## config.mk

```make
export PLATFORM = ihp-sg13g2
export DESIGN_NAME = wb_regfile_flat
export DESIGN_NICKNAME = d
export VERILOG_FILES = /design/src/rtl/wb_regfile_pkg.sv /design/src/rtl/wb_regfile_if.sv /design/src/rtl/wb_scoreboard.sv /design/src/rtl/wb_regfile.sv /design/src/flat_wrapper.sv
export SDC_FILE = /design/constraint.sdc
export NUM_CORES = 2
export LEC_CHECK = 0
export BUFFER_PORTS_ARGS = -buffer_cell sg13g2_buf_2
export CAP_MARGIN = 20
export CORE_MARGIN = 20
export CORE_UTILIZATION = 67
export DETAILED_ROUTE_END_ITERATION = 8
export GPL_ROUTABILITY_DRIVEN = 0
export PLACE_DENSITY = 0.88
export SKIP_CTS_REPAIR_TIMING = 1
export SKIP_LAST_GASP = 1
export SYNTH_ARGS = -nofsm -noshare
export SYNTH_HDL_FRONTEND = slang
export SYNTH_HIERARCHICAL = 1
export SYNTH_SLANG_ARGS = --single-unit
```

## constraint.sdc

```tcl
create_clock -name clk -period 49.5 [get_ports clk]
set_input_delay 9.9 -clock clk [delete_from_list [all_inputs] [get_ports clk]]
set_output_delay 9.9 -clock clk [all_outputs]
set_load 0.005 [all_outputs]
```

## src/rtl/wb_regfile_pkg.sv

```systemverilog
// Shared constants, types and helpers for the write-back stage and register file.
// Register addresses are 5 bits wide and register 0 is hardwired to zero.
package wb_regfile_pkg;

  localparam int NREGS    = 32;
  localparam int DATA_W   = 32;
  localparam int PEND_W   = 2;
  localparam int ADDR_W   = 5;
  localparam int PEND_MAX = (1 << PEND_W) - 1;

  localparam logic [ADDR_W-1:0] REG0 = 5'd0;

  typedef logic [DATA_W-1:0] data_t;
  typedef logic [ADDR_W-1:0] addr_t;
  typedef logic [PEND_W-1:0] pend_t;

  // 1 when an enabled event targets register r; events aimed at r0 never count.
  function automatic int hit(input logic en, input addr_t dst, input addr_t r);
    return (en && dst != REG0 && dst == r) ? 1 : 0;
  endfunction

endpackage

```

## src/rtl/wb_regfile_if.sv

```systemverilog
// Bundles the MEM/WB inputs, the ID read/issue ports and the stage outputs.
// The DUT side uses the slave modport; the driver side uses master.
interface wb_regfile_if;
  import wb_regfile_pkg::*;

  data_t ALUResult;
  data_t mem_read;
  addr_t regdst;
  logic  memtoreg;
  logic  regwrite;

  addr_t rs_addr;
  addr_t rt_addr;
  logic  use_rs;
  logic  use_rt;
  data_t rs_data;
  data_t rt_data;

  logic  issue_valid;
  logic  issue_regwrite;
  addr_t issue_dst;
  logic  kill_valid;
  addr_t kill_dst;

  logic  stall;
  data_t wb_data;
  logic  sb_error;

  modport slave (
    input  ALUResult, mem_read, regdst, memtoreg, regwrite,
    input  rs_addr, rt_addr, use_rs, use_rt,
    input  issue_valid, issue_regwrite, issue_dst, kill_valid, kill_dst,
    output rs_data, rt_data, stall, wb_data, sb_error
  );

  modport master (
    output ALUResult, mem_read, regdst, memtoreg, regwrite,
    output rs_addr, rt_addr, use_rs, use_rt,
    output issue_valid, issue_regwrite, issue_dst, kill_valid, kill_dst,
    input  rs_data, rt_data, stall, wb_data, sb_error
  );

endinterface

```

## src/rtl/wb_scoreboard.sv

```systemverilog
// Pending-write scoreboard: one saturating counter per register, bumped at issue
// and dropped at write-back or squash, plus a sticky underflow/overflow flag.
module wb_scoreboard
  import wb_regfile_pkg::*;
(
  input  logic  clk,
  input  logic  reset,
  input  logic  issue_valid_i,
  input  logic  issue_regwrite_i,
  input  addr_t issue_dst_i,
  input  logic  stall_i,
  input  logic  we_i,
  input  addr_t wb_dst_i,
  input  logic  kill_valid_i,
  input  addr_t kill_dst_i,
  input  addr_t rs_addr_i,
  input  addr_t rt_addr_i,
  output logic  rs_pend_o,
  output logic  rt_pend_o,
  output logic  sb_error_o
);

  pend_t pend_q [NREGS];
  pend_t pend_d [NREGS];
  logic  sb_error_q;
  logic  sb_error_d;
  logic  inc;

  assign inc        = issue_valid_i && !stall_i && issue_regwrite_i;
  assign sb_error_o = sb_error_q;

  // The writer retiring this cycle is already covered by the bypass, so it
  // no longer counts against a reader; a negative result still reads as pending.
  function automatic int eff(input addr_t r);
    return int'(pend_q[r]) - hit(we_i, wb_dst_i, r) - hit(kill_valid_i, kill_dst_i, r);
  endfunction

  always_comb begin
    rs_pend_o = (eff(rs_addr_i) != 0);
    rt_pend_o = (eff(rt_addr_i) != 0);
  end

  always_comb begin
    int net;
    net        = 0;
    sb_error_d = sb_error_q;
    for (int r = 0; r < NREGS; r++) begin
      pend_d[r] = pend_q[r];
    end
    pend_d[0] = '0;
    for (int r = 1; r < NREGS; r++) begin
      net = int'(pend_q[r])
          + hit(inc, issue_dst_i, addr_t'(r))
          - hit(we_i, wb_dst_i, addr_t'(r))
          - hit(kill_valid_i, kill_dst_i, addr_t'(r));
      if (net < 0) begin
        pend_d[r]  = '0;
        sb_error_d = 1'b1;
      end else if (net > PEND_MAX) begin
        pend_d[r]  = pend_t'(PEND_MAX);
        sb_error_d = 1'b1;
      end else begin
        pend_d[r] = pend_t'(net);
      end
    end
  end

  always_ff @(posedge clk or posedge reset) begin
    if (reset) begin
      for (int r = 0; r < NREGS; r++) begin
        pend_q[r] <= '0;
      end
      sb_error_q <= 1'b0;
    end else begin
      for (int r = 0; r < NREGS; r++) begin
        pend_q[r] <= pend_d[r];
      end
      sb_error_q <= sb_error_d;
    end
  end

endmodule

```

## src/rtl/wb_regfile.sv

```systemverilog
// Write-back stage and architectural register file with two combinational read
// ports, same-cycle write-through bypass, and a RAW-hazard stall from the scoreboard.
module wb_regfile
  import wb_regfile_pkg::*;
(
  input logic         clk,
  input logic         reset,
  wb_regfile_if.slave bus
);

  data_t regs_q [NREGS];
  data_t wb_sel;
  logic  we;
  logic  rs_pend;
  logic  rt_pend;

  // Write-through: a value committing this edge is visible to readers now.
  function automatic data_t rd(input addr_t a);
    if (a == REG0) begin
      return '0;
    end else if (we && bus.regdst == a) begin
      return wb_sel;
    end else begin
      return regs_q[a];
    end
  endfunction

  always_comb begin
    wb_sel      = bus.memtoreg ? bus.mem_read : bus.ALUResult;
    we          = bus.regwrite && (bus.regdst != REG0);
    bus.wb_data = wb_sel;
    bus.rs_data = rd(bus.rs_addr);
    bus.rt_data = rd(bus.rt_addr);
    bus.stall   = bus.issue_valid && ((bus.use_rs && rs_pend) || (bus.use_rt && rt_pend));
  end

  always_ff @(posedge clk or posedge reset) begin
    if (reset) begin
      for (int r = 0; r < NREGS; r++) begin
        regs_q[r] <= '0;
      end
    end else if (we) begin
      regs_q[bus.regdst] <= wb_sel;
    end
  end

  wb_scoreboard u_scoreboard (
    .clk              (clk),
    .reset            (reset),
    .issue_valid_i    (bus.issue_valid),
    .issue_regwrite_i (bus.issue_regwrite),
    .issue_dst_i      (bus.issue_dst),
    .stall_i          (bus.stall),
    .we_i             (we),
    .wb_dst_i         (bus.regdst),
    .kill_valid_i     (bus.kill_valid),
    .kill_dst_i       (bus.kill_dst),
    .rs_addr_i        (bus.rs_addr),
    .rt_addr_i        (bus.rt_addr),
    .rs_pend_o        (rs_pend),
    .rt_pend_o        (rt_pend),
    .sb_error_o       (bus.sb_error)
  );

endmodule

```

## src/flat_wrapper.sv

```systemverilog
// flat-port wrapper written by rule: the top's interface ports become plain ports
module wb_regfile_flat import wb_regfile_pkg::*;
  (clk, reset, bus_ALUResult, bus_mem_read, bus_regdst, bus_memtoreg, bus_regwrite, bus_rs_addr, bus_rt_addr, bus_use_rs, bus_use_rt, bus_issue_valid, bus_issue_regwrite, bus_issue_dst, bus_kill_valid, bus_kill_dst, bus_rs_data, bus_rt_data, bus_stall, bus_wb_data, bus_sb_error);
  wb_regfile_if bus_i ();
  input logic clk;
  input logic reset;
  input wire logic [$bits(bus_i.ALUResult)-1:0] bus_ALUResult;
  input wire logic [$bits(bus_i.mem_read)-1:0] bus_mem_read;
  input wire logic [$bits(bus_i.regdst)-1:0] bus_regdst;
  input wire logic [$bits(bus_i.memtoreg)-1:0] bus_memtoreg;
  input wire logic [$bits(bus_i.regwrite)-1:0] bus_regwrite;
  input wire logic [$bits(bus_i.rs_addr)-1:0] bus_rs_addr;
  input wire logic [$bits(bus_i.rt_addr)-1:0] bus_rt_addr;
  input wire logic [$bits(bus_i.use_rs)-1:0] bus_use_rs;
  input wire logic [$bits(bus_i.use_rt)-1:0] bus_use_rt;
  input wire logic [$bits(bus_i.issue_valid)-1:0] bus_issue_valid;
  input wire logic [$bits(bus_i.issue_regwrite)-1:0] bus_issue_regwrite;
  input wire logic [$bits(bus_i.issue_dst)-1:0] bus_issue_dst;
  input wire logic [$bits(bus_i.kill_valid)-1:0] bus_kill_valid;
  input wire logic [$bits(bus_i.kill_dst)-1:0] bus_kill_dst;
  output wire logic [$bits(bus_i.rs_data)-1:0] bus_rs_data;
  output wire logic [$bits(bus_i.rt_data)-1:0] bus_rt_data;
  output wire logic [$bits(bus_i.stall)-1:0] bus_stall;
  output wire logic [$bits(bus_i.wb_data)-1:0] bus_wb_data;
  output wire logic [$bits(bus_i.sb_error)-1:0] bus_sb_error;
  assign bus_i.ALUResult = bus_ALUResult;
  assign bus_i.mem_read = bus_mem_read;
  assign bus_i.regdst = bus_regdst;
  assign bus_i.memtoreg = bus_memtoreg;
  assign bus_i.regwrite = bus_regwrite;
  assign bus_i.rs_addr = bus_rs_addr;
  assign bus_i.rt_addr = bus_rt_addr;
  assign bus_i.use_rs = bus_use_rs;
  assign bus_i.use_rt = bus_use_rt;
  assign bus_i.issue_valid = bus_issue_valid;
  assign bus_i.issue_regwrite = bus_issue_regwrite;
  assign bus_i.issue_dst = bus_issue_dst;
  assign bus_i.kill_valid = bus_kill_valid;
  assign bus_i.kill_dst = bus_kill_dst;
  assign bus_rs_data = bus_i.rs_data;
  assign bus_rt_data = bus_i.rt_data;
  assign bus_stall = bus_i.stall;
  assign bus_wb_data = bus_i.wb_data;
  assign bus_sb_error = bus_i.sb_error;
  wb_regfile u_core (.clk(clk), .reset(reset), .bus(bus_i));
endmodule
```

==> flow_summary.json <==
{
  "well_tap_count": 0,
  "clk_latency_ps": 420,
  "drc_errors": 0,
  "clock.fmax_ghz": 0.0424,
  "layout.nets": 7109,
  "min_from": "u_core/regs_q[872]",
  "crit_slowest_cell": "buf_1",
  "p_leak_nw": 4060,
  "peakVddDrop_mv": 0.356,
  "setup_ws_ps": 25930,
  "grt_antenna_before_repair": 0,
  "cp_cell_sequence": "buf_2 > buf_1 > buf_1 > buf_1 > buf_1 > buf_1 > buf_1 > buf_1 > buf_1 > mux4_1 > nor2_1 > nor4_1 > nand3_1 > o21ai_1 > buf_2",
  "hpwl_mm": 236,
  "syn_avg_cell_area_sq_um": 18.3,
  "htree_num_levels": 5,
  "min_to": "u_core/regs_q[872]",
  "end_kind": "output port",
  "first_global_vias": 56000,
  "gr-usage-all-layers_pct": 19.5,
  "grt_pass1_wl_mm": 472,
  "numPlacedInstances": 6828,
  "seq_area_frac_synth_pct": 44.1,
  "vias": 61500,
  "worst_path_largest_cell_delay_ps": 370,
  "synth-seq-cells": 1055,
  "die_w_microns": 458,
  "die_y_microns": 458,
  "setup_tns_ps": 0,
  "clockBufferDepth": 4,
  "slew-limit-headroom_pct": 56.3,
  "rsz0062_at_grt": "false",
  "antenna_left": 0,
  "port_buffers": 195,
  "yosys.area.top_type": "dfrbpq_1",
  "grt.overflow.total": 0,
  "cts_made_buffers": 181,
  "synth_cell_types": 40,
  "synthesis.area_sq_um": 117000,
  "netlist_instances": 6410,
  "netlist.area_leader.share_pct": 44.1,
  "coreArea_sq_um": 172000,
  "cp.required_ps": 39600,
  "rr_endpoint": "u_core/u_scoreboard/sb_error_o",
  "finalPower_mw": 2.75,
  "area_growth_pct": 5.96,
  "rr_worst_depth": 20,
  "initial_utilization_pct": 68.1,
  "cts_tree": "done",
  "fin_util_pct": 72.1,
  "drtPass1Iterations": 6,
  "pre_cts_slack_ps": 26250,
  "hold_violations": 0,
  "cts_sinks": 1055,
  "crit_top_cell": "buf_1",
  "crit_family": "buffers and inverters",
  "period_needed_ps": 23570,
  "grt_max_degree": 17,
  "hold_class": "register to register",
  "cp_max_fo": 8,
  "drv_slew": 0,
  "tightest_slew_ps": 1100,
  "rows": 109,
  "start_kind": "input port",
  "synthTopCellsByArea": "dfrbpq_1, mux4_1, a21oi_1, nor2_1, o21ai_1",
  "r2r_slack_ps": 45470,
  "synth_nets": 6508,
  "drive_gt1_share_pct": 6.86,
  "status": "finished, violations left",
  "hold_depth": 2,
  "synth-warning-count": 5,
  "clock-root-buffer": "buf_16",
  "fillers": 6495,
  "critPathBufInv": 10,
  "drt_wl_total_mm": 330,
  "diodes": 0,
  "drv_fanout": 1,
  "clkTransAtPathRegs_ps": 30,
  "synth_flop_cell": "dfrbpq_1",
  "cap_violations": 0,
  "drt_iter0_drc": 7783,
  "vias_per_cell": 8.77,
  "fin_crit_sh_pct": 47.6,
  "io-pin-count": 196,
  "crit_type": "input port to output port",
  "setup_violations": 0,
  "power_density_nw_per_um2": 22.2,
  "violations": "max-fanout violations",
  "finalNonFillerCells": 7014,
  "die_area_sq_um": 210000,
  "worstPathArrival_ps": 13670,
  "routedWlPerCell_microns": 47.0,
  "regToRegStartpoint": "u_core/u_scoreboard/pend_q[48]",
  "skew_ps": 17.5
}
[stage by stage]
stage | area, sq um | hold WS (ps)
final | 124000 | 298
after global routing | 124000 | 310
after CTS | 124000 | 293
after detailed placement | 116000 | 286
after global placement | 116000 | 281
after floorplan | 117000 | 271
[power breakdown]
part           total (mW)  switching (mW)  internal (mW)
Combinational       0.418           0.222          0.195
Clock               0.825           0.278          0.544
Sequential           1.51           0.118           1.39
[synth_stat cells, drive strengths merged (17+ instances only)]
| cell type | count |
|---|---|
| o21ai | 596 |
| mux2 | 100 |
| nor2b | 78 |
| mux4 | 458 |
| a21o | 19 |
| and2 | 62 |
| xor2 | 23 |
| dfrbpq | 1055 |
| xnor2 | 51 |
| nand2b | 146 |
| a21oi | 837 |
| nand3 | 117 |
| and4 | 23 |
| a22oi | 102 |
| nand4 | 37 |
| inv | 122 |
| a221oi | 103 |
| buf | 773 |
| nor3 | 116 |
| or2 | 30 |
| nor4 | 127 |
| or3 | 17 |
| nor2 | 978 |
| nand2 | 411 |
[registers in the layout (all words and copies together) (netlist names)]
| signal | count |
|---|---|
| u_core/regs_q | 992 |
| u_core/u_scoreboard/pend_q | 62 |
| u_core/u_scoreboard/sb_error_o | 1 |
[routing by layer]
layer	wire [microns]	share of wire (%)	track usage [%]
Metal5	4330	1.3	0.373
Metal4	54900	17	5.91
Metal3	137000	41	28.9
Metal2	134000	41	44.9
[final cells by class]
cell class,instances,area (sq um),area share [%]
multi-input cells,4460,54500,43.9
clock buffers,185,8390,6.75
inverters,122,680,0.548
flip-flops and latches,1055,51700,41.6
clock inverters,1,5.44,0.00438
repair buffers,1191,9000,7.24
[cell usage in the layout, fill, tap and decap left out, types with 3 or more instances in the layout]
| cell | instances |
|---|---|
| nor3_2 | 6 |
| xor2_1 | 23 |
| o21ai_1 | 596 |
| xnor2_1 | 51 |
| dfrbpq_1 | 1055 |
| mux2_1 | 100 |
| a22oi_1 | 102 |
| mux4_1 | 458 |
| inv_1 | 118 |
| nand2_1 | 355 |
| or4_1 | 8 |
| nor2_2 | 9 |
| inv_2 | 3 |
| nor2_1 | 969 |
| and2_1 | 61 |
| nor4_2 | 22 |
| nand2_2 | 56 |
| buf_2 | 195 |
| buf_16 | 185 |
| nand2b_1 | 146 |
| buf_1 | 996 |
| nor4_1 | 105 |
| or3_1 | 17 |
| nand4_1 | 37 |
| a21o_1 | 19 |
| and3_1 | 12 |
| nand3b_1 | 9 |
| and4_1 | 23 |
| nand3_1 | 117 |
| or2_1 | 30 |
| nor3_1 | 110 |
| a21oi_1 | 836 |
| nor2b_1 | 77 |
| a221oi_1 | 103 |
[worst max-delay path by stage]
stage	end	start	slack (ps)	cells past startpoint
floorplan	u_core/regs_q[0]	reset	22780	1
global placement	bus_rt_data[19]	bus_rt_addr[0]	26360	15
detailed placement	bus_rt_data[19]	bus_rt_addr[0]	26250	15
CTS	bus_rt_data[19]	bus_rt_addr[0]	26160	15
global route	bus_rt_data[19]	bus_rt_addr[0]	25890	15
finish	bus_rt_data[19]	bus_rt_addr[0]	25930	15
[worst register-to-register path, stage by stage, from the launching register on]
cell and delay (ps):
dfrbpq_1 260, mux4_1 250, and2_1 110, a21oi_1 40
a221oi_1 220, mux2_1 180, and2_1 90, mux2_1 90
a22oi_1 100, a22oi_1 110, nor2b_1 60, nand3b_1 300
buf_1 240, buf_1 240, nor4_2 410, nor4_1 110
nor4_1 300, nand4_1 230, or4_1 210, nor4_2 140
nand4_1 190
[cells by family (layout without fill, tap and decap cells)]
group,Yosys count,after routing,synth area share [%]
buffers and inverters,895,1499,9.46
XOR/XNOR,74,74,0.916
multiplexers,558,558,16.4
AND/OR/NAND/NOR,2171,2171,15.6
flip-flops,1055,1055,44.1
AO/OA/AOI/OAI,1657,1657,13.5
Note: power is estimated with default switching activity, not from simulation.
